## src/rtl/arm_pkg.sv

```systemverilog
// Shared definitions for the SRAM interface of the ARM datapath.
// Holds the SRAM FSM state encoding, the SRAM geometry and the
// address-range helper used by the controller.
package arm_pkg;

  typedef enum logic [2:0] {
    IDLE,
    RD_LO,
    RD_HI,
    WR_LO,
    WR_HI,
    DONE
  } sram_state_e;

  localparam int SRAM_BASE_ADDR = 1024;
  localparam int SRAM_ADDR_W    = 18;
  localparam int SRAM_DATA_W    = 16;
  localparam int SRAM_WAIT_W    = 4;

  // Byte-address window backed by the SRAM: 2^(SRAM_ADDR_W+1) bytes above the base.
  localparam logic [31:0] SRAM_LIMIT_ADDR = 32'(SRAM_BASE_ADDR) + (32'd1 << (SRAM_ADDR_W + 1));

  // True when a byte address falls outside the SRAM window.
  function automatic logic sram_addr_out_of_range(input logic [31:0] addr);
    return (addr < 32'(SRAM_BASE_ADDR)) || (addr >= SRAM_LIMIT_ADDR);
  endfunction

endpackage

```

## src/rtl/sram_wait_counter.sv

```systemverilog
// Phase timer for the SRAM controller: loadable down-counter that
// stops at zero and flags terminal count while it sits there.
module sram_wait_counter #(
  parameter int WIDTH = 4
) (
  input  logic             clk,
  input  logic             rst,
  input  logic             load,
  input  logic [WIDTH-1:0] load_val,
  input  logic             dec,
  output logic             tc
);

  logic [WIDTH-1:0] count;

  // Load takes precedence over decrement; the count saturates at zero.
  always_ff @(posedge clk) begin
    if (rst) begin
      count <= '0;
    end else if (load) begin
      count <= load_val;
    end else if (dec && (count != '0)) begin
      count <= count - 1'b1;
    end
  end

  assign tc = (count == '0);

endmodule

```

## src/rtl/sram_controller.sv

```systemverilog
// 32-bit load/store front end for a 16-bit asynchronous SRAM.
// Each access is split into a low and a high halfword phase, each held
// for SRAM_WAIT cycles; ready drops combinationally with the request so
// the pipeline freezes in the same cycle.
// Optional feature: define SRAM_ADDR_CHECK_EN to reject addresses outside
// the SRAM window (straight to DONE with a one-cycle addr_err pulse).
module sram_controller
  import arm_pkg::*;
#(
  parameter int SRAM_WAIT = 2
) (
  input  logic                   clk,
  input  logic                   rst,
  input  logic                   mem_read_en,
  input  logic                   mem_write_en,
  input  logic [31:0]            address,
  input  logic [31:0]            write_data,
  output logic [31:0]            read_data,
  output logic                   ready,
  output logic [SRAM_ADDR_W-1:0] sram_addr,
  output logic [SRAM_DATA_W-1:0] sram_dq_out,
  input  logic [SRAM_DATA_W-1:0] sram_dq_in,
  output logic                   sram_dq_oe,
  output logic                   sram_we_n,
  output logic                   addr_err
);

  localparam logic [SRAM_WAIT_W-1:0] WAIT_LOAD = SRAM_WAIT_W'(SRAM_WAIT - 1);

  sram_state_e state;
  sram_state_e state_next;

  logic                   req_any;
  logic                   phase_tc;
  logic                   cnt_load;
  logic                   cnt_dec;
  logic [31:0]            addr_off;
  logic [SRAM_ADDR_W-2:0] word_off;
  logic                   addr_off_unused;

  assign req_any = mem_read_en | mem_write_en;

  // Offset wraps modulo 2^32 before the word shift; only the low word bits reach the SRAM.
  assign addr_off        = address - 32'(SRAM_BASE_ADDR);
  assign word_off        = addr_off[SRAM_ADDR_W:2];
  assign addr_off_unused = ^{addr_off[31:SRAM_ADDR_W+1], addr_off[1:0]};

  // Reload the phase timer on every state change, count down while a phase is held.
  assign cnt_load = (state_next != state);
  assign cnt_dec  = ~cnt_load;

  sram_wait_counter #(
    .WIDTH(SRAM_WAIT_W)
  ) u_wait (
    .clk      (clk),
    .rst      (rst),
    .load     (cnt_load),
    .load_val (WAIT_LOAD),
    .dec      (cnt_dec),
    .tc       (phase_tc)
  );

  // State register; reset abandons any access in flight.
  always_ff @(posedge clk) begin
    if (rst) begin
      state <= IDLE;
    end else begin
      state <= state_next;
    end
  end

  // Next-state logic: requests are only looked at in IDLE, write wins over read.
  always_comb begin
    state_next = state;
    unique case (state)
      IDLE: begin
        if (req_any) begin
`ifdef SRAM_ADDR_CHECK_EN
          if (sram_addr_out_of_range(address)) begin
            state_next = DONE;
          end else
`endif
          if (mem_write_en) begin
            state_next = WR_LO;
          end else begin
            state_next = RD_LO;
          end
        end
      end
      RD_LO:   if (phase_tc) state_next = RD_HI;
      RD_HI:   if (phase_tc) state_next = DONE;
      WR_LO:   if (phase_tc) state_next = WR_HI;
      WR_HI:   if (phase_tc) state_next = DONE;
      DONE:    state_next = IDLE;
      default: state_next = IDLE;
    endcase
  end

  // SRAM pin drive decoded from the current phase; everything idles low/inactive.
  always_comb begin
    ready       = ((state == IDLE) && !req_any) || (state == DONE);
    sram_addr   = '0;
    sram_dq_out = '0;
    sram_dq_oe  = 1'b0;
    sram_we_n   = 1'b1;
    unique case (state)
      RD_LO: sram_addr = {word_off, 1'b0};
      RD_HI: sram_addr = {word_off, 1'b1};
      WR_LO: begin
        sram_addr   = {word_off, 1'b0};
        sram_dq_out = write_data[15:0];
        sram_dq_oe  = 1'b1;
        sram_we_n   = 1'b0;
      end
      WR_HI: begin
        sram_addr   = {word_off, 1'b1};
        sram_dq_out = write_data[31:16];
        sram_dq_oe  = 1'b1;
        sram_we_n   = 1'b0;
      end
      default: ;
    endcase
  end

  // Capture each returned halfword on the final cycle of its phase; held otherwise.
  always_ff @(posedge clk) begin
    if (rst) begin
      read_data <= '0;
    end else if ((state == RD_LO) && phase_tc) begin
      read_data[15:0] <= sram_dq_in;
    end else if ((state == RD_HI) && phase_tc) begin
      read_data[31:16] <= sram_dq_in;
    end
  end

`ifdef SRAM_ADDR_CHECK_EN
  // One-cycle error flag, visible in the DONE cycle of a rejected request.
  always_ff @(posedge clk) begin
    if (rst) begin
      addr_err <= 1'b0;
    end else begin
      addr_err <= (state == IDLE) && req_any && sram_addr_out_of_range(address);
    end
  end
`else
  assign addr_err = 1'b0;
`endif

endmodule

```

## config.mk

```make
export PLATFORM = asap7
export DESIGN_NAME = sram_controller
export DESIGN_NICKNAME = d
export VERILOG_FILES = /design/src/rtl/arm_pkg.sv /design/src/rtl/sram_wait_counter.sv /design/src/rtl/sram_controller.sv
export SDC_FILE = /design/constraint.sdc
export NUM_CORES = 1
export LEC_CHECK = 0
export BUFFER_PORTS_ARGS = -buffer_cell BUFx2_ASAP7_75t_R
export CAP_MARGIN = 30
export CORE_MARGIN = 2
export CORE_UTILIZATION = 50
export CORNER = TC
export CTS_BUF_LIST = BUFx4_ASAP7_75t_R BUFx8_ASAP7_75t_R
export CTS_CLUSTER_DIAMETER = 40
export CTS_CLUSTER_SIZE = 10
export DETAILED_ROUTE_END_ITERATION = 16
export PLACE_DENSITY_LB_ADDON = 0.1
export SYNTH_ARGS = -nofsm -noshare
export SYNTH_HDL_FRONTEND = slang
export SYNTH_SLANG_ARGS = --single-unit
```

## constraint.sdc

```tcl
# times in ps, capacitances in fF
create_clock -name clk -period 491 [get_ports clk]
set_clock_uncertainty 20 [all_clocks]
set_input_delay 24.55 -clock clk [delete_from_list [all_inputs] [get_ports clk]]
set_output_delay 24.55 -clock clk [all_outputs]
set_load 0.5 [all_outputs]
```

## Yosys cells after proc, flatten, opt, wreduce, memory -nomap -nowiden

Index checks and enable logic that the tools add are counted.

- Register bits after elaboration: 39
- Input port bits: 84
- Output and inout port bits: 70
- Logic and storage cells: 43

- Bitwise operators: 3
- Reduce and logical (&&, ||, !) cells: 15
- Mux-type cells: 12
- Equality and inequality tests: 6
- Add/subtract/negate cells: 2

Operator list:

| operator | number |
|---|---|
| 18-bit one-hot mux with 2 select lines | 1 |
| 16-bit one-hot mux with 2 select lines | 1 |
| 19-bit by 11-bit subtractor with 19-bit output (second input constant) | 1 |
| 3-bit 2-to-1 mux | 4 |
| 3-bit one-hot mux with 4 select lines | 1 |
| 2-bit OR reduction | 4 |
| 3-bit by 2-bit equality test with 1-bit output (second input constant) | 2 |
| 3-bit equality test (second input constant) | 2 |
| 1-bit logical AND | 4 |
| 4-bit logical NOT | 1 |
| 1-bit 2-to-1 mux | 4 |
| 4-bit nonzero test | 1 |
| 4-bit by 1-bit subtractor with 4-bit output (second input constant) | 1 |
| 3-bit by 1-bit equality test with 1-bit output (second input constant) | 1 |
| 3-bit logical NOT | 1 |
| 3-bit inequality test | 1 |
| 2-bit 2-to-1 mux | 1 |
| 1-bit inverter | 2 |
| 2-bit AND reduction | 1 |
| 2-bit nonzero test | 1 |
| 1-bit logical NOT | 1 |
| 1-bit logical OR | 1 |
| 1-bit bitwise OR | 1 |

## Logic depth before layout (Yosys ltp)

Gate-level depths: netlist of the first run.

- Depth after elaboration: 8
- Depth in mapped cells: 7
- Mapped depth without buffers: 4

## Modules after synthesis

Synthesis of the first run repeated with hierarchy kept, for this count alone.

- Cell total of the unflattened synthesis: 269
- Area, all modules: 33.359 um^2

By module, submodules not included:

| module | instances | cells each | area each (um^2) | seq. area each (um^2) |
|---|---|---|---|---|
| sram_controller | 1 | 243 | 29.962 | 10.206 |
| sram_wait_counter | 1 | 26 | 3.397 | 1.166 |

## Worst setup path before layout of the first run

Ideal clock, no wire load.

- Path kind: reg2reg
- Start point: reg state[0]
- End point: reg read_data[22]
- Required time: 450.9 ps
- Cell stages (with the launch flop): 7
- Path buffers: 2
- Path slack: 228.8 ps
- Setup time: 20.1 ps
- Data arrival time: 222.1 ps
- Period minus slack after synthesis: 262.2 ps
- Cell sequence: DFFHQNx1 -> INVx1 -> OR5x1 -> BUFx6f -> BUFx12f -> NAND2x1 -> OA211x2

- Longest elaborated chain between the ends: 4
- Elaborated cells between the ends (all ways): 6
- Those cells by class: eq/ne: 2; bitwise: 1; reduce/logical: 3

RTL lines:

| what | RTL line | source |
|---|---|---|
| start, declared | sram_controller.sv:30 | `sram_state_e state;` |
| start signal, assigned | sram_controller.sv:68 | `state <= state_next;` |
| 3-bit by 1-bit equality test with 1-bit output | sram_controller.sv:129 | `end else if ((state == RD_LO) && phase_tc) begin` |
| 1-bit logical AND | sram_controller.sv:129 |  |
| 1-bit inverter (no source line) | -- |  |
| 2-bit AND reduction (no source line) * | -- |  |
| end signal, assigned | sram_controller.sv:132 | `read_data[31:16] <= sram_dq_in;` |
| end, declared | sram_controller.sv:18 | `output logic [31:0] read_data,` |

Every way passes the cells marked *; elsewhere a longest branch is shown, timed or not.
A chain may end at the register's enable or synchronous reset.

## Final worst setup path of the first run

- Start point: reg state[2]
- End point: reg read_data[18]

Same word-level chain as after synthesis.

==> results of run 1 <==
[routing by layer]
| layer | global-route usage | share of wire |
|---|---|---|
| M3 | 0.1354 | 0.43 |
| M7 | 0 | 0 |
| M2 | 0.1267 | 0.32 |
| M5 | 0.04902 | 0.14 |
| M4 | 0.03800 | 0.11 |
| M6 | 0 | 0 |
[kinds of logic (layout without fill, tap and decap cells)]
| logic type | count (synthesis) | after routing | share of synthesized area |
|---|---|---|---|
| flops | 39 | 39 | 0.3590 |
| other cells | 1 | 1 | 0.001381 |
| buf+inv | 63 | 227 | 0.1408 |
| simple gates | 75 | 75 | 0.2131 |
| xor+xnor | 7 | 7 | 0.03590 |
| compound gates | 68 | 68 | 0.2499 |
[tightest hold or removal path, stage by stage]
cell and delay [ps]:
BUFx2 15, OR4x1 15, OA211x2 24
[through the flow]
stage | util | hold WS (ps)
after floorplan | - | 17.76
after global placement | 0.6886 | 36.86
after detailed placement | 0.6886 | 36.50
after CTS | 0.7451 | 2.979
after global routing | 0.7451 | 2.741
final | 0.7451 | 4.189
[sequential cells by signal, indices dropped and copies added (netlist names)]
signal,flops
u_wait.count,4
state,3
read_data,32
[worst max path at each step]
stage | startpoint | end | cells past startpoint
2_1_floorplan | state[0] | read_data[22] | 6
3_3_place_gp | state[2] | read_data[30] | 5
3_5_place_dp | state[2] | read_data[18] | 5
4_1_cts | state[2] | read_data[18] | 5
5_1_grt | state[2] | read_data[18] | 5
6_report | state[2] | read_data[18] | 5
[area by class of cell]
class,count,share of cell area
sequential,39,0.2561
multi-input combinational,150,0.3559
clock inverter,2,0.002955
inverter,45,0.04563
tie,1,0.0009849
timing repair buffer,174,0.2863
tap,56,0.03677
clock buffer,6,0.01543
[power breakdown]
group          internal [W]  switching, W
clock             0.0000266     0.0000311
sequential         0.000130     0.0000184
combinational      0.000109     0.0000770
[cells in the final DEF (no fill, tap or decap), drive strengths merged]
| cell type | netlist | routed |
|---|---|---|
| AND2 | 18 | 18 |
| AND3 | 4 | 4 |
| AND4 | 4 | 4 |
| AO21 | 4 | 4 |
| AO22 | 16 | 16 |
| AO32 | 2 | 2 |
| BUF | 18 | 180 |
| DFFHQN | 39 | 39 |
| INV | 45 | 47 |
| NAND2 | 35 | 35 |
| NOR2 | 4 | 4 |
| OA21 | 9 | 9 |
| OA211 | 34 | 34 |
| OAI21 | 3 | 3 |
| OR2 | 2 | 2 |
| OR3 | 2 | 2 |
| OR4 | 3 | 3 |
| OR5 | 3 | 3 |
| TIELO | 1 | 1 |
| XNOR2 | 6 | 6 |
| XOR2 | 1 | 1 |
==> flow_metrics.py, run 1 <==
metrics = {
    "critical_path": {
        "cp_data_arrival_time_ps": 376,
        "cp.required_ps": 514,
        "critical_path.top_delay_family": "simple AND/OR/NAND/NOR gates",
        "path_cells": "INVx5, OR5x1, BUFx3, NAND2x1, OA211x2",
        "reg2regPathDepth": 5,
        "cpPeakStageDelay_ps": 97,
        "path_class": "flip-flop to flip-flop",
        "reg2reg_from": "state[2]",
        "cp-start-kind": "flip-flop",
        "cp_max_fo": 18,
        "critPathBufInv": 2,
        "worstSetupEndpointType": "flip-flop",
        "cpMaxStageDelayCell": "DFFHQNx1",
        "r2r_setup_slack_ps": 139,
        "r2r_end": "read_data[18]",
    },
    "route": {
        "wl_m2_um": 273,
        "vias_per_cell": 5.975,
        "wl_m3_um": 373,
        "drc_errors": 0,
        "ant_nets": 0,
        "wire_per_inst_um": 1.831,
        "routed_wl_um": 866,
        "drt_iter0_drc": 104,
        "wl_m4_um": 94,
        "dr_total_vias": 2826,
        "dr.pass1.iters": 2,
    },
    "yosys": {
        "syn_nets": 337,
        "syn_area_um2": 31.68,
        "synth_top_area_cell": "DFFHQNx1",
        "yosys_warnings": 1,
        "yosysSeqAreaShare": 0.3590,
        "synth_ff_type": "DFFHQNx1",
        "yosysMostFrequentCell": "INVx1",
        "ys_ff_latch": 39,
        "ys_types": 25,
        "async_flop_share": 0,
        "syn_inst": 253,
        "synthTopCellsByArea": "DFFHQNx1, OA211x2, NAND2x1, AO22x1, INVx1",
        "synth_top_area_frac": 0.3590,
        "syn_area_per_cell_um2": 0.1252,
        "synth_common_cells": "INVx1, DFFHQNx1, NAND2x1",
    },
    "sta": {
        "period_needed_ps": 352.3,
        "finalWorstSetupSlack_ps": 138.7,
        "finalSetupTns_ps": 0,
        "setup_violations": 0,
        "hold_viol": 0,
        "worst_pin_slew_ps": 213.7,
        "relSlewSlack": 0.3320,
        "max_freq_ghz": 2.839,
        "grt_setup_unrepaired": "no",
        "drv_slew": 0,
        "post-route-period-util": 0.7175,
    },
    "layout": {
        "regArea_um2": 11.37,
        "drive_gt1_frac": 0.6043,
        "design_area_um2": 44.41,
        "stdcell_count": 473,
        "multi_input_area_um2": 15.80,
        "synthToLayoutAreaGrowth_pct": 40.18,
        "diodes": 0,
        "nFillCells": 341,
        "fin_nets": 500,
    },
    "outcome": {
        "status": "finished clean",
    },
    "clock_tree": {
        "cts_tree": "done",
        "ctsRootBufferMaster": "BUFx4",
        "ctsHoldBuffers": 35,
        "cts.path.max_buffers": 2,
        "path_clk_slew_ps": 23,
        "postCtsSetupRepairBufs": 0,
        "clock_latency_ps": 56,
        "numClockSinks": 39,
        "htreeDepth": 2,
        "cts_resized": 0,
        "cts_buffers": 5,
    },
    "floorplanning": {
        "design.core.area_um2": 59.60,
        "rows": 28,
        "dieArea_um2": 143.0,
        "die_h_um": 11.96,
        "start_util": 0.5316,
        "fp.dieW_um": 11.96,
        "io_pins": 154,
    },
    "power_and_ir_drop": {
        "peakVddDrop_v": 0.002093,
        "powerDensity_nw_per_um2": 8832,
        "leakage_nw": 40.75,
        "p_total_w": 0.0003922,
    },
    "place": {
        "gp_congestion": 0.5368,
        "detailed_place_hpwl_um": 695.3,
        "placed_area_um2": 41.04,
        "dpl.cell_count": 430,
        "dp_slack_ps": 140.2,
        "port_buffers": 137,
    },
    "job": {
        "cap_violations": 0,
    },
    "worst_hold_path": {
        "min_path_type": "input pin to flip-flop",
        "min_to": "u_wait.count[0]",
        "holdPathStages": 3,
        "min_from": "mem_read_en",
    },
    "global_routing": {
        "grt_max_degree": 40,
        "grt_overflow": 0,
        "grt_use_total": 0.07066,
        "grt_pass1_wl_mm": 1.287,
        "grt_pass1_vias": 2686,
    },
}
(Power assumes the default switching activity.)
==> run 2, diff against run 1 <==
--- a/config.mk
+++ b/config.mk
@@ -5,10 +5,11 @@
 export SDC_FILE = /design/constraint.sdc
 export NUM_CORES = 1
 export LEC_CHECK = 0
+export ABC_AREA = 1
 export BUFFER_PORTS_ARGS = -buffer_cell BUFx2_ASAP7_75t_R
 export CAP_MARGIN = 30
 export CORE_MARGIN = 2
-export CORE_UTILIZATION = 50
+export CORE_UTILIZATION = 42
 export CORNER = TC
 export CTS_BUF_LIST = BUFx4_ASAP7_75t_R BUFx8_ASAP7_75t_R
 export CTS_CLUSTER_DIAMETER = 40
==> constraint.sdc (replaced) <==
# times in ps, capacitances in fF
create_clock -name clk -period 290 [get_ports clk]
set_clock_uncertainty 20 [all_clocks]
set_input_delay 14.5 -clock clk [delete_from_list [all_inputs] [get_ports clk]]
set_output_delay 14.5 -clock clk [all_outputs]
set_load 0.5 [all_outputs]
==> flow_metrics.py, run 2 <==
metrics = {
    "outcome": {
        "status": "finished with violations",
        "failed_checks": "negative setup slack",
    },
    "layout": {
        "final_cell_mix": "BUFx2, INVx1, DFFHQNx1",
        "reg_top3": "read_data: 32 flops, u_wait.count: 4 flops, state: 3 flops",
        "diodes": 0,
        "largest-register": "read_data",
        "final_common_cell": "BUFx2",
        "drive_gt1_frac": 0.6072,
        "fin_nets": 527,
        "nFillCells": 476,
        "largest_register_ff_count": 32,
        "synthToLayoutAreaGrowth_pct": 47.18,
        "fin_util": 0.6462,
    },
    "yosys": {
        "yosys.area_share.adder": 0,
        "synth_ff_type": "DFFHQNx1",
        "synth_simple_gate_area_share": 0.2609,
        "synth-xor-area-share": 0.009549,
        "syn_area_per_cell_um2": 0.1277,
        "synth_top_area_cell": "DFFHQNx1",
        "yosysSeqAreaShare": 0.3385,
        "synth_top_area_frac": 0.3385,
        "async_flop_share": 0,
        "syn_inst": 263,
        "ys_types": 32,
        "synth_comb_area_leader": "simple AND/OR/NAND/NOR gates",
        "ys_ff_latch": 39,
        "synthTopCellsByArea": "DFFHQNx1, OA211x2, NAND2x1, INVx1, AO32x1",
        "synth_compound_area_frac": 0.2604,
        "yosysMostFrequentCell": "INVx1",
        "yosys_warnings": 1,
        "syn_nets": 347,
        "synth_common_cells": "INVx1, DFFHQNx1, NAND2x1",
        "syn_area_um2": 33.59,
    },
    "worst_hold_path": {
        "min_path_type": "input pin to flip-flop",
    },
    "clock_tree": {
        "htreeDepth": 2,
        "cts.path.max_buffers": 2,
        "ctsRootBufferMaster": "BUFx4",
        "cts_tree": "done",
        "cts_buffers": 5,
        "clock_latency_ps": 54,
        "path_clk_slew_ps": 22,
        "numClockSinks": 39,
    },
    "power_and_ir_drop": {
        "powerDensity_nw_per_um2": 20230,
        "leakage_nw": 47.46,
        "p_total_w": 0.001000,
        "peakVddDrop_v": 0.004403,
    },
    "critical_path": {
        "cp.required_ps": 256,
        "worstSetupEndpointType": "output pin",
        "cp_data_arrival_time_ps": 260,
        "cp-start-kind": "flip-flop",
        "path_class": "flip-flop to output pin",
        "cp_max_fo": 10,
    },
    "floorplanning": {
        "fp.dieW_um": 12.94,
        "rows": 32,
        "start_util": 0.4390,
        "dieArea_um2": 167.5,
        "die_h_um": 12.94,
        "io_pins": 154,
        "design.core.area_um2": 76.52,
    },
    "global_routing": {
        "grt_use_total": 0.06616,
        "grt_overflow": 0,
        "grt_max_degree": 33,
        "grt_pass1_vias": 2979,
        "grt_pass1_wl_mm": 1.442,
    },
    "place": {
        "port_buffers": 137,
        "detailed_place_hpwl_um": 723,
        "gp_congestion": 0.5383,
    },
    "route": {
        "drt_iter0_drc": 49,
        "dr_total_vias": 2980,
        "wire_per_inst_um": 1.870,
        "vias_per_cell": 5.878,
        "drc_errors": 0,
        "routed_wl_um": 948,
        "dr.pass1.iters": 3,
        "ant_nets": 0,
    },
    "sta": {
        "setup_violations": 25,
        "finalWorstSetupSlack_ps": -4.368,
        "drv_slew": 0,
        "holdWs_ps": 1.283,
        "grt_setup_unrepaired": "yes",
        "max_freq_ghz": 3.397,
        "relSlewSlack": 0.6916,
        "period_needed_ps": 294.4,
        "post-route-period-util": 1.015,
        "worst_pin_slew_ps": 98.68,
        "finalSetupTns_ps": -56.81,
        "hold_viol": 0,
    },
    "job": {
        "cap_violations": 0,
    },
}
run 2: worst paths after layout:
check | start | to | slack, ps | cells past startpoint
max | state[0] | sram_addr[3] | -4 | 8
min | rst | state[1] | 1 | 3
max reg2reg | state[0] | read_data[5] | 0.3 | 9
min reg2reg | u_wait.count[3] | u_wait.count[3] | 49 | 1
run 2: power by group:
part           internal [W]  switching, W
combinational      0.000320      0.000302
sequential         0.000251     0.0000334
clock             0.0000437     0.0000499
total              0.000615      0.000385
run 2: what timing repair did:
action / CTS / global route
hold endpoints to repair: 33 / 0
pin swaps: 4 / 1
gates cloned: 2 / 1
gates resized for setup: 36 / 1
setup endpoints to repair: 36 / 54
setup buffers: 9 / 0
hold buffers: 33 / 0
run 2: final cells by class:
class | count | area, um2 | share of cell area
Clock inverter | 1 | 0.05832 | 0.001180
Clock buffer | 6 | 0.6853 | 0.01386
Sequential cell | 39 | 11.37 | 0.2300
Tie cell | 1 | 0.04374 | 0.0008847
Timing Repair Buffer | 189 | 15.05 | 0.3043
Inverter | 48 | 2.333 | 0.04718
Tap cell | 64 | 1.866 | 0.03775
Multi-Input combinational cell | 159 | 18.04 | 0.3648
run 2: per-layer routing:
layer	GRT usage	share of wire	vias to the layer above	wire length (um)
M7	0	0	-	0
M4	0.02880	0.094	98	89
M1	-	-	1235	-
M2	0.1272	0.34	1460	321
M3	0.1274	0.45	187	425
M6	0	0	0	0
M5	0.04217	0.12	0	111
run 2: critical path: stages (launching register included):
cell and delay [ps]:
DFFHQNx1 60, BUFx10 29, INVx5 8, NAND2x2 20, INVx2 14, NOR2x2 16
INVx3 15, AND2x2 22, BUFx2 18
run 2: logic make-up after synthesis:
family | after synthesis
other | 1
XOR/XNOR | 2
buffers and inverters | 65
AO/OA/AOI/OAI | 75
flip-flops | 39
AND/OR/NAND/NOR | 81
run 2: through the flow:
| step | setup slack (ps) | cell area, um2 | instances |
|---|---|---|---|
| after detailed placement | 11.99 | 44.44 | 455 |
| after CTS | -6.202 | 49.32 | 506 |
| after global routing | -13.71 | 49.44 | 507 |
| final | -4.368 | 49.44 | 507 |
| after floorplan | 26.42 | 33.59 | 263 |
| after global placement | 14.53 | 44.44 | 455 |
